### src/rtl/dmem_arbiter_pkg.sv
// Shared types and default sizing for the data-memory arbiter.
package dmem_arbiter_pkg;

    typedef enum logic [0:0] {
        IDLE   = 1'b0,
        LOCK_H = 1'b1
    } arb_state_t;

    typedef enum logic [0:0] {
        OWN_CORE = 1'b0,
        OWN_HOST = 1'b1
    } owner_t;

    localparam int DMEM_AW        = 5;
    localparam int DMEM_DW        = 32;
    localparam int DMEM_BURST_MAX = 8;

endpackage

### src/rtl/dmem_arbiter.sv
// Core/host arbiter for the single-port data memory with a bounded host burst lock.
// Define DMEM_ARB_RR_EN for round-robin contention; otherwise the core wins every contention.
module dmem_arbiter
    import dmem_arbiter_pkg::*;
#(
    parameter int AW        = DMEM_AW,
    parameter int DW        = DMEM_DW,
    parameter int BURST_MAX = DMEM_BURST_MAX
) (
    input  logic          CK,
    input  logic          RESET,
    input  logic          C_REQ,
    input  logic          C_WE,
    input  logic [AW-1:0] C_ADDR,
    input  logic [DW-1:0] C_WDATA,
    output logic          C_GNT,
    output logic          C_RVALID,
    output logic [DW-1:0] C_RDATA,
    input  logic          H_REQ,
    input  logic          H_WE,
    input  logic          H_LOCK,
    input  logic [AW-1:0] H_ADDR,
    input  logic [DW-1:0] H_WDATA,
    output logic          H_GNT,
    output logic          H_RVALID,
    output logic [DW-1:0] H_RDATA,
    output logic          M_EN,
    output logic          M_WE,
    output logic [AW-1:0] M_ADDR,
    output logic [DW-1:0] M_WDATA,
    input  logic [DW-1:0] M_RDATA
);

    localparam int CW = $clog2(BURST_MAX + 1);

    arb_state_t    state_r, state_nxt_s;
    logic [CW-1:0] cnt_r, cnt_nxt_s;
    logic          c_gnt_s, h_gnt_s;
    logic          host_wins_s;
    logic          lock_exit_s;
    logic          rd_pend_r;
    owner_t        rd_own_r;
    logic [DW-1:0] c_rdata_r, h_rdata_r;
    logic          c_rvalid_s, h_rvalid_s;

`ifdef DMEM_ARB_RR_EN
    owner_t rr_ptr_r;

    // Round-robin pointer flips only on contended IDLE grants
    always_ff @(posedge CK) begin
        if (RESET) begin
            rr_ptr_r <= OWN_CORE;
        end else if (state_r == IDLE && C_REQ && H_REQ) begin
            rr_ptr_r <= (rr_ptr_r == OWN_CORE) ? OWN_HOST : OWN_CORE;
        end
    end

    assign host_wins_s = (rr_ptr_r == OWN_HOST);
`else
    assign host_wins_s = 1'b0;
`endif

    // A waiting core eventually forces the lock open once the budget is spent
    assign lock_exit_s = !H_LOCK || (C_REQ && (cnt_r == CW'(BURST_MAX)));

    // State and lock counter register
    always_ff @(posedge CK) begin
        if (RESET) begin
            state_r <= IDLE;
            cnt_r   <= {CW{1'b0}};
        end else begin
            state_r <= state_nxt_s;
            cnt_r   <= cnt_nxt_s;
        end
    end

    // Next-state and lock counter update
    always_comb begin
        state_nxt_s = state_r;
        cnt_nxt_s   = cnt_r;
        case (state_r)
            IDLE: begin
                cnt_nxt_s = {CW{1'b0}};
                if (h_gnt_s && H_LOCK) begin
                    state_nxt_s = LOCK_H;
                end else begin
                    state_nxt_s = IDLE;
                end
            end
            LOCK_H: begin
                if (lock_exit_s) begin
                    state_nxt_s = IDLE;
                    cnt_nxt_s   = {CW{1'b0}};
                end else if (C_REQ && (cnt_r != CW'(BURST_MAX))) begin
                    cnt_nxt_s = cnt_r + CW'(1);
                end else begin
                    cnt_nxt_s = cnt_r;
                end
            end
            default: begin
                state_nxt_s = IDLE;
                cnt_nxt_s   = {CW{1'b0}};
            end
        endcase
    end

    // Grant decision
    always_comb begin
        c_gnt_s = 1'b0;
        h_gnt_s = 1'b0;
        if (RESET) begin
            c_gnt_s = 1'b0;
            h_gnt_s = 1'b0;
        end else begin
            case (state_r)
                IDLE: begin
                    if (C_REQ && H_REQ) begin
                        h_gnt_s = host_wins_s;
                        c_gnt_s = !host_wins_s;
                    end else begin
                        c_gnt_s = C_REQ;
                        h_gnt_s = H_REQ;
                    end
                end
                LOCK_H: begin
                    if (lock_exit_s) begin
                        c_gnt_s = C_REQ;
                    end else begin
                        h_gnt_s = H_REQ;
                    end
                end
                default: begin
                    c_gnt_s = 1'b0;
                    h_gnt_s = 1'b0;
                end
            endcase
        end
    end

    assign C_GNT = c_gnt_s;
    assign H_GNT = h_gnt_s;

    // Memory port follows the granted requester, zero when idle
    always_comb begin
        M_EN    = c_gnt_s | h_gnt_s;
        M_WE    = 1'b0;
        M_ADDR  = {AW{1'b0}};
        M_WDATA = {DW{1'b0}};
        if (c_gnt_s) begin
            M_WE    = C_WE;
            M_ADDR  = C_ADDR;
            M_WDATA = C_WDATA;
        end else if (h_gnt_s) begin
            M_WE    = H_WE;
            M_ADDR  = H_ADDR;
            M_WDATA = H_WDATA;
        end else begin
            M_WE    = 1'b0;
        end
    end

    // Read tag: who owns the read data arriving next cycle
    always_ff @(posedge CK) begin
        if (RESET) begin
            rd_pend_r <= 1'b0;
            rd_own_r  <= OWN_CORE;
        end else begin
            rd_pend_r <= (c_gnt_s && !C_WE) || (h_gnt_s && !H_WE);
            rd_own_r  <= h_gnt_s ? OWN_HOST : OWN_CORE;
        end
    end

    assign c_rvalid_s = rd_pend_r && !RESET && (rd_own_r == OWN_CORE);
    assign h_rvalid_s = rd_pend_r && !RESET && (rd_own_r == OWN_HOST);
    assign C_RVALID   = c_rvalid_s;
    assign H_RVALID   = h_rvalid_s;

    // Read-data hold registers keep the last value returned to each side
    always_ff @(posedge CK) begin
        if (RESET) begin
            c_rdata_r <= {DW{1'b0}};
            h_rdata_r <= {DW{1'b0}};
        end else begin
            if (c_rvalid_s) c_rdata_r <= M_RDATA;
            if (h_rvalid_s) h_rdata_r <= M_RDATA;
        end
    end

    // Return data straight from memory in the valid cycle
    always_comb begin
        C_RDATA = c_rdata_r;
        H_RDATA = h_rdata_r;
        if (RESET) begin
            C_RDATA = {DW{1'b0}};
            H_RDATA = {DW{1'b0}};
        end else begin
            C_RDATA = c_rvalid_s ? M_RDATA : c_rdata_r;
            H_RDATA = h_rvalid_s ? M_RDATA : h_rdata_r;
        end
    end

endmodule
### config.mk
export PLATFORM = ihp-sg13g2
export DESIGN_NAME = dmem_arbiter
export DESIGN_NICKNAME = d
export VERILOG_FILES = /design/src/rtl/dmem_arbiter_pkg.sv /design/src/rtl/dmem_arbiter.sv
export SDC_FILE = /design/constraint.sdc
export NUM_CORES = 1
export LEC_CHECK = 0
export ABC_AREA = 1
export BUFFER_PORTS_ARGS = -buffer_cell sg13g2_buf_2
export CORE_MARGIN = 18
export CORE_UTILIZATION = 45
export DETAILED_ROUTE_END_ITERATION = 8
export PLACE_DENSITY = 0.76
export SLEW_MARGIN = 0
export SYNTH_ARGS = -nofsm -noshare
export SYNTH_HDL_FRONTEND = slang
export SYNTH_SLANG_ARGS = --single-unit
### constraint.sdc
create_clock -name CK -period 1.5 [get_ports CK]
set_clock_uncertainty 0.15 [all_clocks]
set_input_delay 0.375 -clock CK [delete_from_list [all_inputs] [get_ports CK]]
set_output_delay 0.375 -clock CK [all_outputs]
set_load 0.03 [all_outputs]
### ihp-sg13g2_excerpts/config.mk
# Excerpt of ihp-sg13g2/config.mk
# The design's config.mk overrides what is set with ?=.
export DONT_USE_CELLS += \
sg13g2_lgcp_1 \
sg13g2_sighold \
sg13g2_slgcp_1 \
sg13g2_dfrbp_2
export IO_PLACER_V ?= Metal2
export IO_PLACER_H ?= Metal3
export MIN_ROUTING_LAYER    ?= Metal2
export MAX_ROUTING_LAYER    ?= Metal5
### ihp-sg13g2_excerpts/tech.lef
# Excerpt of ihp-sg13g2/lef/sg13g2_tech.lef
LAYER Metal2
  TYPE ROUTING ;
  DIRECTION VERTICAL ;
  PITCH 0.48 ;
  WIDTH 0.20 ;
END Metal2
LAYER Metal3
  TYPE ROUTING ;
  DIRECTION HORIZONTAL ;
  PITCH 0.42 ;
  WIDTH 0.20 ;
END Metal3
LAYER Metal4
  TYPE ROUTING ;
  DIRECTION VERTICAL ;
  PITCH 0.48 ;
  WIDTH 0.20 ;
END Metal4
LAYER Metal5
  TYPE ROUTING ;
  DIRECTION HORIZONTAL ;
  PITCH 0.42 ;
  WIDTH 0.20 ;
END Metal5
# Excerpt of ihp-sg13g2/lef/sg13g2_stdcell.lef
SITE CoreSite
  CLASS CORE ;
  SIZE 0.48 BY 3.78 ;
END CoreSite
### ihp-sg13g2_excerpts/setRC.tcl
# Excerpt of ihp-sg13g2/setRC.tcl
# Resistance in kohm and capacitance in pF, per um of wire. Final timing uses extracted values instead.
set_layer_rc -layer Metal2 -resistance 2.53519E-03 -capacitance 1.69121E-04
set_layer_rc -layer Metal3 -resistance 1.54329E-03 -capacitance 1.82832E-04
set_layer_rc -layer Metal4 -resistance 6.31424E-04 -capacitance 1.66454E-04
set_layer_rc -layer Metal5 -resistance 6.84051E-04 -capacitance 8.57431E-05
set_wire_rc -signal -resistance 2.07259E-03 -capacitance 1.73072E-04
set_wire_rc -clock -resistance 2.48603E-03 -capacitance 1.44812E-04
### ihp-sg13g2_excerpts/cells.lib
/* Excerpt of the cell library that the flow read, with its values unchanged. Cells: for some kinds
   of gate, the type with the most instances after synthesis of run 1. It also covers part of the
   worst setup path after synthesis of run 1. Some of that path's arcs have their delay table, with
   only the index points near the path's slews and loads. Everything else is left out. */
/* ihp-sg13g2/lib/sg13g2_stdcell_typ_1p20V_25C.lib */
library (sg13g2_stdcell_typ_1p20V_25C) {
  delay_model : table_lookup;
  capacitive_load_unit (1,pf);
  leakage_power_unit : "1pW";
  time_unit : "1ns";
  voltage_unit : "1V";
  nom_temperature : 25;
  nom_voltage : 1.2;
  operating_conditions (sg13g2_stdcell_typ_1p20V_25C) {
    process : 1;
    temperature : 25;
    voltage : 1.2;
  }
  lu_table_template (TIMING_DELAY_7x7ds1) {
    variable_1 : input_net_transition;
    variable_2 : total_output_net_capacitance;
  }
  cell (sg13g2_buf_1) {
    area : 7.2576;
    cell_leakage_power : 110.317;
    pin (X) {
      direction : "output";
      function : "A";
      max_capacitance : 0.3;
    }
    pin (A) {
      direction : "input";
      capacitance : 0.00226339;
    }
  }
  cell (sg13g2_buf_8) {
    area : 23.5872;
    pin (X) {
      direction : "output";
      function : "A";
      max_capacitance : 2.4;
      timing () {
        related_pin : "A";
        timing_sense : positive_unate;
        timing_type : combinational;
        cell_fall (TIMING_DELAY_7x7ds1) {
          index_1 ("0.0186, 0.0966, 0.174");
          index_2 ("0.001, 0.1872, 0.312");
          values ( \
            "0.0630408, 0.128584, 0.164302", \
            "0.100198, 0.166951, 0.202729", \
            "0.124937, 0.193854, 0.229647" \
          );
        }
      }
    }
    pin (A) {
      direction : "input";
      capacitance : 0.00856578;
    }
  }
  cell (sg13g2_dfrbpq_1) {
    area : 48.9888;
    cell_leakage_power : 510.516;
    pin (Q) {
      direction : "output";
      function : "IQ";
      max_capacitance : 0.3;
    }
    pin (CLK) {
      direction : "input";
      capacitance : 0.00276968;
    }
    pin (D) {
      direction : "input";
      capacitance : 0.00141962;
    }
    pin (RESET_B) {
      direction : "input";
      capacitance : 0.00508666;
    }
    ff (IQ,IQN) {
      clear : "RESET_B'";
      clocked_on : "CLK";
      next_state : "D";
    }
  }
  cell (sg13g2_inv_1) {
    area : 5.4432;
    cell_leakage_power : 63.0032;
    pin (Y) {
      direction : "output";
      function : "!(A)";
      max_capacitance : 0.3;
      timing () {
        related_pin : "A";
        timing_sense : negative_unate;
        timing_type : combinational;
        cell_rise (TIMING_DELAY_7x7ds1) {
          index_1 ("0.0186, 0.0966");
          index_2 ("0.001, 0.0234, 0.039");
          values ( \
            "0.0205647, 0.0848969, 0.128137", \
            "0.0398334, 0.127379, 0.172342" \
          );
        }
      }
    }
    pin (A) {
      direction : "input";
      capacitance : 0.00286745;
    }
  }
  cell (sg13g2_nand2_1) {
    area : 7.2576;
    pin (Y) {
      direction : "output";
      function : "!(A*B)";
      max_capacitance : 0.3;
      timing () {
        related_pin : "A";
        timing_sense : negative_unate;
        timing_type : combinational;
        cell_rise (TIMING_DELAY_7x7ds1) {
          index_1 ("0.0186, 0.0966");
          index_2 ("0.001, 0.0234");
          values ( \
            "0.022718, 0.0868603", \
            "0.0437056, 0.129513" \
          );
        }
      }
    }
    pin (A) {
      direction : "input";
      capacitance : 0.00288593;
    }
    pin (B) {
      direction : "input";
      capacitance : 0.00297812;
    }
  }
  cell (sg13g2_nand2_2) {
    area : 10.8864;
    pin (Y) {
      direction : "output";
      function : "!(A*B)";
      max_capacitance : 0.6;
      timing () {
        related_pin : "A";
        timing_sense : negative_unate;
        timing_type : combinational;
        cell_fall (TIMING_DELAY_7x7ds1) {
          index_1 ("0.0186, 0.0966, 0.174");
          index_2 ("0.001, 0.0468");
          values ( \
            "0.027759, 0.128487", \
            "0.0486642, 0.169885", \
            "0.0604594, 0.205843" \
          );
        }
      }
    }
    pin (A) {
      direction : "input";
      capacitance : 0.00559162;
    }
    pin (B) {
      direction : "input";
      capacitance : 0.00571313;
    }
  }
  cell (sg13g2_nand3_1) {
    area : 9.072;
    cell_leakage_power : 87.1848;
    pin (Y) {
      direction : "output";
      function : "!(A*B*C)";
      max_capacitance : 0.3;
    }
    pin (A) {
      direction : "input";
      capacitance : 0.00287977;
    }
    pin (B) {
      direction : "input";
      capacitance : 0.00300949;
    }
    pin (C) {
      direction : "input";
      capacitance : 0.00297917;
    }
  }
  cell (sg13g2_o21ai_1) {
    area : 9.072;
    cell_leakage_power : 126.64;
    pin (Y) {
      direction : "output";
      function : "!((A1+A2)*B1)";
      max_capacitance : 0.3;
      timing () {
        related_pin : "A2";
        timing_sense : negative_unate;
        timing_type : combinational;
        cell_rise (TIMING_DELAY_7x7ds1) {
          index_1 ("0.0186, 0.0966");
          index_2 ("0.0234, 0.039, 0.0648");
          values ( \
            "0.216364, 0.323736, 0.501108", \
            "0.251992, 0.359716, 0.537206" \
          );
        }
      }
    }
    pin (A1) {
      direction : "input";
      capacitance : 0.00337155;
    }
    pin (A2) {
      direction : "input";
      capacitance : 0.0033406;
    }
    pin (B1) {
      direction : "input";
      capacitance : 0.00320963;
    }
  }
}
# Word level (Yosys, flattened, before mapping)
# Index checks and enable logic that the tools add are counted.
# totals
ff_bits	71
in_bits	113
out_inout_bits	107
# op_classes
addsub	1
n_eq_ne	3
muxes	25
n_bitwise	3
n_reduce_logical	15
# op_table
cell	n
32-bit two-way mux	6
1-bit two-way mux	11
5-bit two-way mux	2
1-bit logical AND	9
4-bit two-way mux	2
4-bit one-hot mux with 2 select lines	1
1-bit one-hot mux with 2 select lines	3
4-bit by 1-bit adder with 4-bit output, second input constant	1
4-bit equality test, second input constant	1
1-bit zero test	4
4-bit != test, second input constant	1
3-bit by 1-bit != test with 1-bit output, second input constant	1
1-bit logical OR	2
1-bit inverter	2
1-bit bitwise OR	1

# Depth between registers and ports, before layout
# Gate-level depths: netlist of run 1.
# depth
depth_word	9
depth_mapped	9
ltp_nobuf	8

# Worst setup path after synthesis of run 1
# OpenSTA, ideal clock, no wires.
# synth_timing
path_type	input-to-output
from	in H_LOCK
to	out M_ADDR[0]
t_arrival_ns	1.142
required_ns	0.975
path_slack_ns	-0.167
stages	7
n_path_buf	1
path_cell_list	nand2_1 -> inv_1 -> nand2_2 -> nand2_1 -> nand2_2 -> buf_8 -> o21ai_1
# synth_between
elab_chain_cells	7
elab_cells_between_ends	10
cone_classes	mux (8); reduce/logical (2)
# synth_rtl
element	line_no	rtl
from (decl)	dmem_arbiter.sv:21	input logic H_LOCK,
1-bit zero test (*)	dmem_arbiter.sv:64	assign lock_exit_s = !H_LOCK || (C_REQ && (cnt_r == CW'(BURST_MAX)));
1-bit logical OR (*)	dmem_arbiter.sv:64	
1-bit two-way mux	dmem_arbiter.sv:126	if (lock_exit_s) begin
1-bit one-hot mux with 2 select lines	dmem_arbiter.sv:115	case (state_r)
1-bit two-way mux	dmem_arbiter.sv:111	if (RESET) begin
5-bit two-way mux	dmem_arbiter.sv:153	end else if (h_gnt_s) begin
5-bit two-way mux (*)	dmem_arbiter.sv:149	if (c_gnt_s) begin
to (decl)	dmem_arbiter.sv:29	output logic [AW-1:0] M_ADDR,
# Every way passes the cells marked *; elsewhere a longest branch is shown, timed or not.

# Worst setup path after layout of run 1
# layout_timing
from	reg rd_pend_r
to	out H_RDATA[11]
# layout_between
elab_chain_cells	4
# layout_rtl
element	line_no	rtl
from (decl)	dmem_arbiter.sv:41	logic rd_pend_r;
from (signal assigned)	dmem_arbiter.sv:168	rd_pend_r <= (c_gnt_s && !C_WE) || (h_gnt_s && !H_WE);
1-bit logical AND (2 in a row)	dmem_arbiter.sv:174	assign h_rvalid_s = rd_pend_r && !RESET && (rd_own_r == OWN_HOST);
32-bit two-way mux (2 in a row)	n/a	
to (decl)	dmem_arbiter.sv:26	output logic [DW-1:0] H_RDATA,
# No other way between the ends.

# The excerpt's cells in the synthesized netlist of run 1
# synth_cell_usage
cell	n	area_um2
o21ai_1	104	943.5
inv_1	81	440.9
dfrbpq_1	71	3478.2
nand3_1	67	607.8
nand2_1	28	203.2
nand2_2	20	217.7
buf_1	18	130.6
buf_8	8	188.7
other types (11)	26	244.9
total	423	6455.6

# Cell delays on the worst setup path before layout of run 1
# OpenSTA, ideal clock, no wires.
# synth_launch
path_type	input-to-output
input_arrival_ns	0.3750
# synth_arcs
cell	pins	edges	in_slew_ns	fanout	output_load_pF	cell_delay_ns
nand2_1	B->Y	rise->fall	0.0000	3	0.0087	0.0601
inv_1	A->Y	fall->rise	0.0645	1	0.0060	0.0492
nand2_2	B->Y	rise->fall	0.0410	3	0.0169	0.0762
nand2_1	A->Y	fall->rise	0.0647	2	0.0086	0.0612
nand2_2	A->Y	rise->fall	0.0530	6	0.0400	0.1304
buf_8	A->X	fall->fall	0.1305	10	0.0315	0.1221
o21ai_1	A2->Y	fall->rise	0.0314	1	0.0300	0.2676
# synth_path_end
t_arrival_ns	1.1419
required_ns	0.9750
path_slack_ns	-0.1669

==> tab_implementation.tex, run 1 <==
\begin{tabular}{lr}
\hline
Metric & Value \\
\hline
\multicolumn{2}{l}{\textbf{Clocking}} \\
\quad Root Buffer Master & sg13g2\_buf\_4 \\
\quad Latest clock arrival within the worst-skew pair & 0.33 ns \\
\quad TritonCTS clock tree & done \\
\quad Clock transition at the register clock pins on the worst setup and hold paths after CTS & 0.03 ns \\
\quad Clock buffer depth & 2 \\
\quad Number of hold buffers added after CTS & 0 \\
\quad Clock buffers created by TritonCTS & 17 \\
\quad Number of clock sinks & 71 \\
\quad Depth of the CTS H-tree & 4 \\
\multicolumn{2}{l}{\textbf{Global routing}} \\
\quad Vias in the first global route & between 4000 and 5000 \\
\quad Initial antenna violation count & 0 \\
\quad All-Layer GR Usage & between 10\% and 20\% \\
\quad Remaining global-route overflow & 0 \\
\quad Wire length of the first global-routing pass & 34400 um \\
\quad Largest net degree at the start of global routing & 17 \\
\multicolumn{2}{l}{\textbf{Timing}} \\
\quad Minimum period implied by the final worst setup slack & 1.96 ns \\
\quad Worst Setup Slack, final & -0.460 ns \\
\quad Worst slew margin relative to its limit & 91.0\% \\
\quad RSZ-0062 raised after global routing & yes \\
\quad Max Transition Viols Final & 0 \\
\quad Final critical-path share of the clock period & 131\% \\
\quad Number of max-fanout violations in the final report & 1 \\
\quad Slew @ Worst Pin & 0.225 ns \\
\quad Number of hold violations in the final report & 0 \\
\quad Maximum clock rate & 510 MHz \\
\quad Setup-failing EPs final & 110 \\
\quad Hold slack & 0.0504 ns \\
\multicolumn{2}{l}{\textbf{Routing}} \\
\quad Antenna violation net count after detailed routing & 0 \\
\quad Overall via count from detail\_route & $\sim$5300 \\
\quad Avg Vias per Cell & 5.52 \\
\quad Metal3 routed WL & 10500 um \\
\quad Number of detailed-routing iterations run before antenna repair & 4 \\
\quad Routed length on Metal2 & 14200 um \\
\quad Final routed DRC violation total & 0 \\
\quad Iter 0 DRT Violations & $\sim$520 \\
\quad Routed wirelength normalized by instance count & between 20 and 30 um \\
\quad Amount of wire on Metal4 after detailed routing & 3030 um \\
\quad Drt total wl & 27800 um \\
\multicolumn{2}{l}{\textbf{Layout}} \\
\quad Total inserted antenna cells & 0 \\
\quad Net total in the final layout & 1062 \\
\quad Final-layout fill cell count & $\sim$350 \\
\quad Combined area of the multi-input logic cells & 2240 um\^{}2 \\
\quad Area growth from synthesis to final layout & 96.6\% \\
\quad Fraction of final layout cells with drive strength greater than 1 & between 30\% and 40\% \\
\quad Reg area & between 3000 and 4000 um\^{}2 \\
\multicolumn{2}{l}{\textbf{Floorplanning}} \\
\quad \# rows & 31 \\
\quad Initial cell density of the core & a little under half \\
\quad Number of well-tap cells placed & 0 \\
\quad Die height & 156 um \\
\quad I/O pin cnt & 220 \\
\quad Width of the die & 156 um \\
\quad Die Footprint & 24300 um\^{}2 \\
\quad Area of the core & 14000 um\^{}2 \\
\multicolumn{2}{l}{\textbf{Yosys}} \\
\quad Netlist area before placement & between 6000 and 7000 um\^{}2 \\
\quad Average cell area after synthesis & 15.3 um\^{}2 \\
\quad Ranking of synthesized cells by area & sg13g2\_dfrbpq\_1 54\%, sg13g2\_o21ai\_1 15\%, sg13g2\_nand3\_1 9.4\% \\
\quad Cell accounting for the most synthesized area & sg13g2\_dfrbpq\_1 \\
\quad Share of the yosys chip area belonging to registers & 53.9\% \\
\quad Synth unique cells & 19 \\
\quad Fraction of post-synthesis cell area in the top cell type by area & 53.9\% \\
\quad Number of synthesis warnings & 1 \\
\quad Count of state elements after synthesis & between 70 and 80 \\
\quad Number of instances in the synthesized netlist & around 420 \\
\multicolumn{2}{l}{\textbf{Worst setup path}} \\
\quad Category of cells accounting for the largest share of critical-path delay & buffers and inverters \\
\quad Dominant cell type by count on the critical path & sg13g2\_buf\_8 \\
\quad Nature of the critical path startpoint & flip-flop \\
\quad Arrival time at the worst endpoint & 1.44 ns \\
\quad Crit path max-delay cell type & sg13g2\_dfrbpq\_1 \\
\quad Maximum fanout along the worst path & 6 \\
\quad Required time reported for the critical path endpoint & roughly 0.97 ns \\
\quad Cell Chain, Critical Path & nor2b\_2 -> buf\_1 -> nand2\_2 -> buf\_8 -> buf\_8 -> buf\_16 -> o21ai\_1 -> buf\_2 -> buf\_8 \\
\quad Maximum cell stage delay along the critical path & 0.18 ns \\
\quad Worst Path Class, Setup & reg -> out \\
\quad CP Buf/Inv Count & 6 \\
\quad Sort of element at the end of the critical path & output port \\
\multicolumn{2}{l}{\textbf{Outcome}} \\
\quad Outcome & finished with violations \\
\quad Violated checks & fanout limit, setup timing \\
\multicolumn{2}{l}{\textbf{Power}} \\
\quad VDD IR-drop max & approximately 0.015 V \\
\quad Leakage & 241 nW \\
\quad Pwr Density & about 380 nW/um\^{}2 \\
\quad Power, Total & 4.81 mW \\
\multicolumn{2}{l}{\textbf{Placed design}} \\
\quad Final weighted congestion in routability-driven placement & roughly 0.63 \\
\quad Port bufs & 219 \\
\quad HPWL after detailed placement & 14900 um \\
\multicolumn{2}{l}{\textbf{Hold path}} \\
\quad Class of the tightest hold or removal check & in -> reg \\
\multicolumn{2}{l}{\textbf{Job}} \\
\quad Maxcap violations & 0 \\
\hline
\end{tabular}
==> state kept, by name, summed over array words and instances, names as in the netlist <==
signal	flops
rd_own_r	1
rd_pend_r	1
h_rdata_r	32
state_r	1
c_rdata_r	32
cnt_r	4
==> placed cells by master (no fill, tap or decap), types with 3 or more instances in the layout <==
master	count
sg13g2_nor2_2	3
sg13g2_dfrbpq_2	4
sg13g2_nand2_1	10
sg13g2_buf_8	61
sg13g2_nand2b_1	4
sg13g2_o21ai_1	104
sg13g2_buf_1	160
sg13g2_a21oi_1	6
sg13g2_tiehi	71
sg13g2_dfrbpq_1	67
sg13g2_buf_4	15
sg13g2_nand3_1	67
sg13g2_nand2_2	38
sg13g2_buf_2	223
sg13g2_inv_1	86
sg13g2_buf_16	24
==> cells in the mapped netlist <==
master	count
sg13g2_inv_1	81
sg13g2_nand3_1	67
sg13g2_nor4_1	1
sg13g2_buf_8	8
sg13g2_buf_1	18
sg13g2_o21ai_1	104
sg13g2_a21oi_1	6
sg13g2_inv_4	1
sg13g2_nor3_1	1
sg13g2_nand2_2	20
sg13g2_buf_2	3
sg13g2_tiehi	1
sg13g2_nor2b_1	3
sg13g2_nand2_1	28
sg13g2_nor2_1	2
sg13g2_xnor2_1	1
sg13g2_dfrbpq_1	71
sg13g2_nor2_2	3
sg13g2_nand2b_1	4
==> cell type report <==
class	count	area share [%]
clock inverter	9	0.386
tie	71	4.06
sequential	71	27.5
inverter	82	3.73
timing repair buffer	466	43.6
multi-input combinational	240	17.7
clock buffer	17	3.09
==> metrics by stage <==
stage | TNS [ns] | setup WS (ns) | std cells | util [%] | cell area [um^2]
after global placement | -13.38 | -0.191 | 790 | 69.5 | 9740
after global routing | -50.20 | -0.549 | 956 | 90.6 | 12700
after detailed placement | -17.29 | -0.238 | 790 | 69.5 | 9740
after floorplan | -4.25 | -0.119 | 493 | - | 7080
final | -40.00 | -0.460 | 956 | 90.6 | 12700
after CTS | -32.52 | -0.388 | 946 | 84.5 | 11800
==> kinds of logic (layout without fill, tap and decap cells) <==
| group | count (synthesis) | after routing | share of synthesized area, % |
|---|---|---|---|
| buffers and inverters | 111 | 574 | 12.4 |
| DFF | 71 | 71 | 53.9 |
| other | 1 | 71 | 0.112 |
| AOI/OAI and AO/OA | 110 | 110 | 15.5 |
| and+or+nand+nor | 129 | 129 | 18.0 |
| xor gates and xnor gates | 1 | 1 | 0.225 |
==> power by group <==
group / total [mW] / internal [mW] / switching, mW
Clock: 1.42 / 0.822 / 0.601
Combinational: 0.742 / 0.347 / 0.395
Sequential: 2.64 / 2.63 / 0.0152
==> what timing repair did <==
| action | CTS | global route |
|---|---|---|
| setup buffers | 130 | 87 |
| endpoints found under the hold margin | 0 | 0 |
| resized for setup | 71 | 108 |
| endpoints found under the setup margin | 107 | 115 |
| pin swaps | 31 | 49 |
==> metal layers <==
layer / track usage [%] / part of all wire (%)
Metal5: 0 / 0.13
Metal4: 0.265 / 11
Metal3: 17.8 / 38
Metal2: 35.1 / 51
==> path summary, 6_finish.rpt <==
kind	start	endpoint	slack [ns]	cells past startpoint
worst max-delay path	rd_pend_r	H_RDATA[11]	-0.46	9
worst min-delay path	H_WE	rd_pend_r	0.05	2
worst max register to register	rd_pend_r	h_rdata_r[15]	-0.35	17
worst min register to register	h_rdata_r[28]	h_rdata_r[28]	0.17	2
Power figures use the tool's default switching activity.
==> inputs of run 2 (changes only) <==
Settings changed: ABC_AREA 1 to 0, MAX_ROUTING_LAYER set to Metal4, PLACE_DENSITY 0.76 to 0.89.
==> run 2 against run 1 <==
Net effect: area after synthesis is 6.4% higher; the flow now stops in clock tree synthesis (4_1_cts); synthesized cell count is 7.8% higher.
==> tab_implementation.tex, run 2 <==
\begin{tabular}{lr}
\hline
Metric & Value \\
\hline
\multicolumn{2}{l}{\textbf{Yosys}} \\
\quad Share of the yosys chip area belonging to registers & between 50 and 60\% \\
\quad Ranking of synthesized cells by area & sg13g2\_dfrbpq\_1 51\%, sg13g2\_nand2\_1 11\%, sg13g2\_nand2b\_1 8.4\% \\
\quad Number of instances in the synthesized netlist & $\sim$460 \\
\quad Netlist area before placement & 6870 um\^{}2 \\
\quad Leading register cell type out of synthesis & sg13g2\_dfrbpq\_1 \\
\quad Number of synthesis warnings & 1 \\
\quad Average cell area after synthesis & about 15 um\^{}2 \\
\quad Most used standard cells in the synthesized netlist & 106 x sg13g2\_nand2\_1, 71 x sg13g2\_dfrbpq\_1, 64 x sg13g2\_nand2b\_1, 64 x sg13g2\_o21ai\_1, 44 x sg13g2\_nor2\_1 \\
\quad Synth unique cells & 20 \\
\quad Fraction of post-synthesis cell area in the top cell type by area & 50.6\% \\
\quad Cell accounting for the most synthesized area & sg13g2\_dfrbpq\_1 \\
\quad Count of state elements after synthesis & 71 \\
\quad Library cell with the highest instance count after synthesis & sg13g2\_nand2\_1 \\
\multicolumn{2}{l}{\textbf{Outcome}} \\
\quad Stop Error & [ERROR DPL-0033] detailed placement checks failed during check placement. \\
\quad Outcome & stopped before the end \\
\quad Stage at which the flow ended & clock tree synthesis (4\_1\_cts) \\
\multicolumn{2}{l}{\textbf{Floorplanning}} \\
\quad Initial cell density of the core & 46.2\% \\
\quad \# rows & 32 \\
\quad Die height & 160 um \\
\quad Width of the die & 160 um \\
\quad I/O pin cnt & 220 \\
\multicolumn{2}{l}{\textbf{Placed design}} \\
\quad Instance count after placement with tap cells included & 831 \\
\quad Port bufs & 219 \\
\quad HPWL after detailed placement & around 17000 um \\
\quad Final weighted congestion in routability-driven placement & roughly 0.8 \\
\multicolumn{2}{l}{\textbf{Clocking}} \\
\quad Number of clock sinks & 71 \\
\quad Clock buffer depth & 2 \\
\quad Root Buffer Master & sg13g2\_buf\_4 \\
\quad Post\_cts resized & 176 \\
\quad Number of hold buffers added after CTS & 0 \\
\quad Depth of the CTS H-tree & 4 \\
\quad Clock buffers created by TritonCTS & 17 \\
\quad Buffers inserted during post-CTS setup optimization & 337 \\
\hline
\end{tabular}
## run 2: kinds of logic after synthesis
family	Yosys count	share of synthesized area [%]
other	1	0.106
xor gates and xnor gates	2	0.422
and+or+nand+nor	233	27.1
DFF	71	50.6
AOI/OAI and AO/OA	108	16.3
buffers and inverters	41	5.39
## run 2: metrics by stage
stage               utilization (%)  setup WS [ns]  cell area, um^2  setup TNS (ns)  hold slack (ns)
detailed placement             70.1         -0.465            10400          -25.69            0.150
global placement               70.0         -0.359            10400          -22.57            0.145
floorplan                         -         -0.298             7730          -11.24            0.138
==> inputs of run 3 (changes only) <==
Settings changed: CORE_UTILIZATION 45 to 30, MAX_ROUTING_LAYER Metal4 to not set, PLACE_DENSITY 0.89 to not set, PLACE_DENSITY_LB_ADDON set to 0.15.
==> run 3 against run 2 <==
Net effect: the flow now finishes, with violations (fanout limit, setup timing); synthesized cell count stayed put; area after synthesis stayed put.
==> tab_implementation.tex, run 3 <==
\begin{tabular}{lr}
\hline
Metric & Value \\
\hline
\multicolumn{2}{l}{\textbf{Floorplanning}} \\
\quad Width of the die & 187 um \\
\quad I/O pin cnt & 220 \\
\quad Die height & 187 um \\
\quad Initial cell density of the core & 30.9\% \\
\quad Die Footprint & 35100 um\^{}2 \\
\quad Area of the core & 22200 um\^{}2 \\
\quad \# rows & 39 \\
\quad Number of well-tap cells placed & 0 \\
\multicolumn{2}{l}{\textbf{Worst setup path}} \\
\quad First element of the critical path & cnt\_r[2] \\
\quad Length in cells of the worst reg-to-reg path & 18 \\
\quad Crit path capture & M\_WDATA[0] \\
\quad Maximum fanout along the worst path & 5 \\
\quad Slack of the worst reg-to-reg path & -0.23 ns \\
\quad Arrival time at the worst endpoint & 1.26 ns \\
\quad Worst Path Class, Setup & reg -> out \\
\quad Required time reported for the critical path endpoint & 0.97 ns \\
\quad Sort of element at the end of the critical path & output port \\
\quad Beginning of the worst register-to-register path & rd\_own\_r \\
\quad Terminus of the critical flop-to-flop path & h\_rdata\_r[0] \\
\quad Nature of the critical path startpoint & flip-flop \\
\multicolumn{2}{l}{\textbf{Timing}} \\
\quad Number of hold violations in the final report & 0 \\
\quad Final critical-path share of the clock period & 119\% \\
\quad Slew @ Worst Pin & 0.200 ns \\
\quad Setup-failing EPs final & 110 \\
\quad Minimum period implied by the final worst setup slack & 1.79 ns \\
\quad RSZ-0062 raised after global routing & yes \\
\quad Maximum clock rate & roughly 560 MHz \\
\quad Number of max-fanout violations in the final report & 1 \\
\quad Worst slew margin relative to its limit & roughly 92\% \\
\quad Worst Setup Slack, final & -0.287 ns \\
\quad Max Transition Viols Final & 0 \\
\quad Total Negative Setup Slacks & -23.88 ns \\
\multicolumn{2}{l}{\textbf{Layout}} \\
\quad Commonest non-fill, non-tap cells in the layout & 214 x sg13g2\_buf\_2, 172 x sg13g2\_buf\_1, 98 x sg13g2\_buf\_8, 71 x sg13g2\_tiehi, 68 x sg13g2\_dfrbpq\_1 \\
\quad Final instance area & 15300 um\^{}2 \\
\quad Area growth from synthesis to final layout & 122\% \\
\quad Fraction of final layout cells with drive strength greater than 1 & a little under half \\
\quad Total inserted antenna cells & 0 \\
\quad Most common library cell in the layout ignoring fill and taps & sg13g2\_buf\_2 \\
\quad Registers with the most flip-flops & c\_rdata\_r x32, h\_rdata\_r x32, cnt\_r x4 \\
\quad Net total in the final layout & 1151 \\
\multicolumn{2}{l}{\textbf{Placed design}} \\
\quad Placed Area & approximately 11000 um\^{}2 \\
\quad Final weighted congestion in routability-driven placement & 0.596 \\
\quad Port bufs & 219 \\
\quad HPWL after detailed placement & 16500 um \\
\multicolumn{2}{l}{\textbf{Job}} \\
\quad Maxcap violations & 0 \\
\multicolumn{2}{l}{\textbf{Clocking}} \\
\quad Number of hold buffers added after CTS & 0 \\
\quad Depth of the CTS H-tree & 4 \\
\quad Number of clock sinks & between 70 and 80 \\
\quad Clock buffer depth & 2 \\
\quad Clock transition at the register clock pins on the worst setup and hold paths after CTS & 0.03 ns \\
\quad Clock buffers created by TritonCTS & 17 \\
\quad TritonCTS clock tree & done \\
\quad Root Buffer Master & sg13g2\_buf\_8 \\
\quad Latest clock arrival within the worst-skew pair & approximately 0.29 ns \\
\multicolumn{2}{l}{\textbf{Yosys}} \\
\quad Average cell area after synthesis & 15.1 um\^{}2 \\
\quad Leading register cell type out of synthesis & sg13g2\_dfrbpq\_1 \\
\quad Number of synthesis warnings & 1 \\
\quad Fraction of post-synthesis cell area in the top cell type by area & 50.6\% \\
\quad Most used standard cells in the synthesized netlist & 106 x sg13g2\_nand2\_1, 71 x sg13g2\_dfrbpq\_1, 64 x sg13g2\_nand2b\_1, 64 x sg13g2\_o21ai\_1, 44 x sg13g2\_nor2\_1 \\
\quad Share of the yosys chip area belonging to registers & 50.6\% \\
\quad Synth unique cells & 20 \\
\quad Ranking of synthesized cells by area & sg13g2\_dfrbpq\_1 51\%, sg13g2\_nand2\_1 11\%, sg13g2\_nand2b\_1 8.4\% \\
\quad Library cell with the highest instance count after synthesis & sg13g2\_nand2\_1 \\
\quad Netlist area before placement & around 6900 um\^{}2 \\
\quad Count of state elements after synthesis & 71 \\
\quad Cell accounting for the most synthesized area & sg13g2\_dfrbpq\_1 \\
\quad Number of instances in the synthesized netlist & 456 \\
\multicolumn{2}{l}{\textbf{Routing}} \\
\quad Avg Vias per Cell & 4.74 \\
\quad Iter 0 DRT Violations & 272 \\
\quad Number of detailed-routing iterations run before antenna repair & 4 \\
\quad Uppermost metal layer occupied by signal nets & Metal4 \\
\quad Routed length on Metal2 & 15200 um \\
\quad Final routed DRC violation total & 0 \\
\quad Routed wirelength normalized by instance count & between 20 and 25 um \\
\quad Antenna violation net count after detailed routing & 0 \\
\quad Overall via count from detail\_route & 4949 \\
\quad Amount of wire on Metal4 after detailed routing & 907 um \\
\quad Drt total wl & 24800 um \\
\quad Metal3 routed WL & 8710 um \\
\multicolumn{2}{l}{\textbf{Global routing}} \\
\quad Vias in the first global route & 5388 \\
\quad Wire length of the first global-routing pass & around 39000 um \\
\quad Remaining global-route overflow & 0 \\
\quad Initial antenna violation count & 0 \\
\quad All-Layer GR Usage & 9.76\% \\
\quad Largest net degree at the start of global routing & 17 \\
\multicolumn{2}{l}{\textbf{Power}} \\
\quad Pwr Density & 381 nW/um\^{}2 \\
\quad Leakage & 632 nW \\
\quad VDD IR-drop max & around 0.012 V \\
\multicolumn{2}{l}{\textbf{Outcome}} \\
\quad Violated checks & fanout limit, setup timing \\
\quad Outcome & finished with violations \\
\multicolumn{2}{l}{\textbf{Hold path}} \\
\quad Class of the tightest hold or removal check & in -> reg \\
\hline
\end{tabular}
run 3: worst min-delay path by stage:
stage | start | endpoint | slack, ns | depth (start not counted)
global placement | h_rdata_r[28] | h_rdata_r[28] | 0.14 | 2
CTS | M_RDATA[20] | h_rdata_r[20] | 0.09 | 3
finish | H_LOCK | state_r | 0.11 | 3
global route | M_RDATA[4] | h_rdata_r[4] | 0.1 | 3
detailed placement | h_rdata_r[31] | h_rdata_r[31] | 0.15 | 2
floorplan | state_r | state_r | 0.14 | 2
run 3: kinds of logic (layout without fill, tap and decap cells):
| logic type | after synthesis | in the layout | synth area share, % |
|---|---|---|---|
| AO/OA/AOI/OAI | 108 | 108 | 16.3 |
| XOR/XNOR | 2 | 2 | 0.422 |
| buffers and inverters | 41 | 560 | 5.39 |
| flip-flops | 71 | 71 | 50.6 |
| other | 1 | 71 | 0.106 |
| AND/OR/NAND/NOR | 233 | 233 | 27.1 |
run 3: where the power goes:
group          internal [mW]  switching (mW)  total (mW)
registers               2.63         0.00951        2.64
clock network           1.61           0.679        2.29
logic                  0.493           0.383       0.876
total                   4.74            1.07        5.81
run 3: metal layers:
metal,vias to the layer above,GRT usage (%)
Metal5,-,0
Metal1,2630,-
Metal3,109,12.3
Metal2,2210,28.3
Metal4,0,0.465
run 3: worst max-delay path: stages, from the launching register on:
cell and delay (ns):
sg13g2_dfrbpq_1 0.19, sg13g2_nor2_2 0.04, sg13g2_and3_2 0.10, sg13g2_nor4_2 0.21
sg13g2_buf_2 0.16, sg13g2_buf_8 0.08, sg13g2_a21o_2 0.11, sg13g2_buf_8 0.08
run 3: final cells by class:
type	count	area, um^2
timing repair buffer	528	7090
fill	1029	6960
sequential	71	3480
multi-input combinational	343	3340
clock buffer	17	749
tie	71	515
clock inverter	9	49.0
inverter	6	36.3
run 3: through the flow:
step | utilization (%) | hold WS, ns | instances | setup WS [ns] | total power [mW]
floorplan | - | 0.138 | 526 | -0.298 | 2.99
global placement | 47.5 | 0.145 | 831 | -0.325 | 3.26
detailed placement | 47.5 | 0.148 | 831 | -0.362 | 3.27
CTS | 65.8 | 0.0878 | 1100 | -0.298 | 5.80
global route | 68.7 | 0.0962 | 1045 | -0.388 | 6.00
finish | 68.7 | 0.110 | 1045 | -0.287 | 5.81
run 3: repair_timing:
action | CTS | global route
gates cloned | 0 | 0
pin swaps | 61 | 23
setup endpoints to repair | 107 | 127
resized for setup | 196 | 145
setup buffers | 244 | 85
==> inputs of run 4 (changes only) <==
Settings changed: CORE_UTILIZATION 30 to 47.
==> run 4 against run 3 <==
Net effect: the run now fails in clock tree synthesis (4_1_cts); synthesized cell count is the same; area after synthesis is the same.
==> tab_implementation.tex, run 4 <==
\begin{tabular}{lr}
\hline
Metric & Value \\
\hline
\multicolumn{2}{l}{\textbf{Outcome}} \\
\quad Outcome & stopped before the end \\
\quad Stage at which the flow ended & clock tree synthesis (4\_1\_cts) \\
\quad Stop Error & [ERROR DPL-0038] Utilization greater than 100\%, impossible to legalize \\
\multicolumn{2}{l}{\textbf{Clocking}} \\
\quad Number of clock sinks & 71 \\
\quad Post\_cts resized & $\sim$230 \\
\quad Clock buffer depth & 2 \\
\quad Buffers inserted during post-CTS setup optimization & 322 \\
\quad Clock buffers created by TritonCTS & 17 \\
\quad Root Buffer Master & sg13g2\_buf\_4 \\
\quad Depth of the CTS H-tree & 4 \\
\quad Number of hold buffers added after CTS & 0 \\
\multicolumn{2}{l}{\textbf{Yosys}} \\
\quad Leading register cell type out of synthesis & sg13g2\_dfrbpq\_1 \\
\quad Number of instances in the synthesized netlist & around 460 \\
\quad Number of synthesis warnings & 1 \\
\quad Fraction of post-synthesis cell area in the top cell type by area & 50.6\% \\
\quad Cell accounting for the most synthesized area & sg13g2\_dfrbpq\_1 \\
\quad Average cell area after synthesis & $\sim$15 um\^{}2 \\
\quad Library cell with the highest instance count after synthesis & sg13g2\_nand2\_1 \\
\quad Synth unique cells & 20 \\
\quad Share of the yosys chip area belonging to registers & about half \\
\quad Count of state elements after synthesis & 71 \\
\quad Most used standard cells in the synthesized netlist & 106 x sg13g2\_nand2\_1, 71 x sg13g2\_dfrbpq\_1, 64 x sg13g2\_nand2b\_1, 64 x sg13g2\_o21ai\_1, 44 x sg13g2\_nor2\_1 \\
\quad Netlist area before placement & 6870 um\^{}2 \\
\quad Ranking of synthesized cells by area & sg13g2\_dfrbpq\_1 51\%, sg13g2\_nand2\_1 11\%, sg13g2\_nand2b\_1 8.4\% \\
\multicolumn{2}{l}{\textbf{Placed design}} \\
\quad Port bufs & 219 \\
\quad HPWL after detailed placement & 16800 um \\
\quad Setup slack after placement & -0.345 ns \\
\quad Final weighted congestion in routability-driven placement & 0.614 \\
\multicolumn{2}{l}{\textbf{Floorplanning}} \\
\quad Die height & 157 um \\
\quad I/O pin cnt & 220 \\
\quad Width of the die & about 160 um \\
\quad Initial cell density of the core & 48.7\% \\
\quad \# rows & 31 \\
\hline
\end{tabular}
## run 4: cell families after synthesis
logic type      share of synthesized area, %
simple gates                            27.1
xor+xnor                               0.422
buf+inv                                 5.39
other cells                            0.106
compound gates                          16.3
flops                                   50.6
## run 4: per-stage QoR
step	util (%)	hold WS, ns	cell area [um^2]	instances
2_1_floorplan	-	0.138	7730	526
3_3_place_gp	73.4	0.145	10400	826
3_5_place_dp	73.4	0.147	10400	827
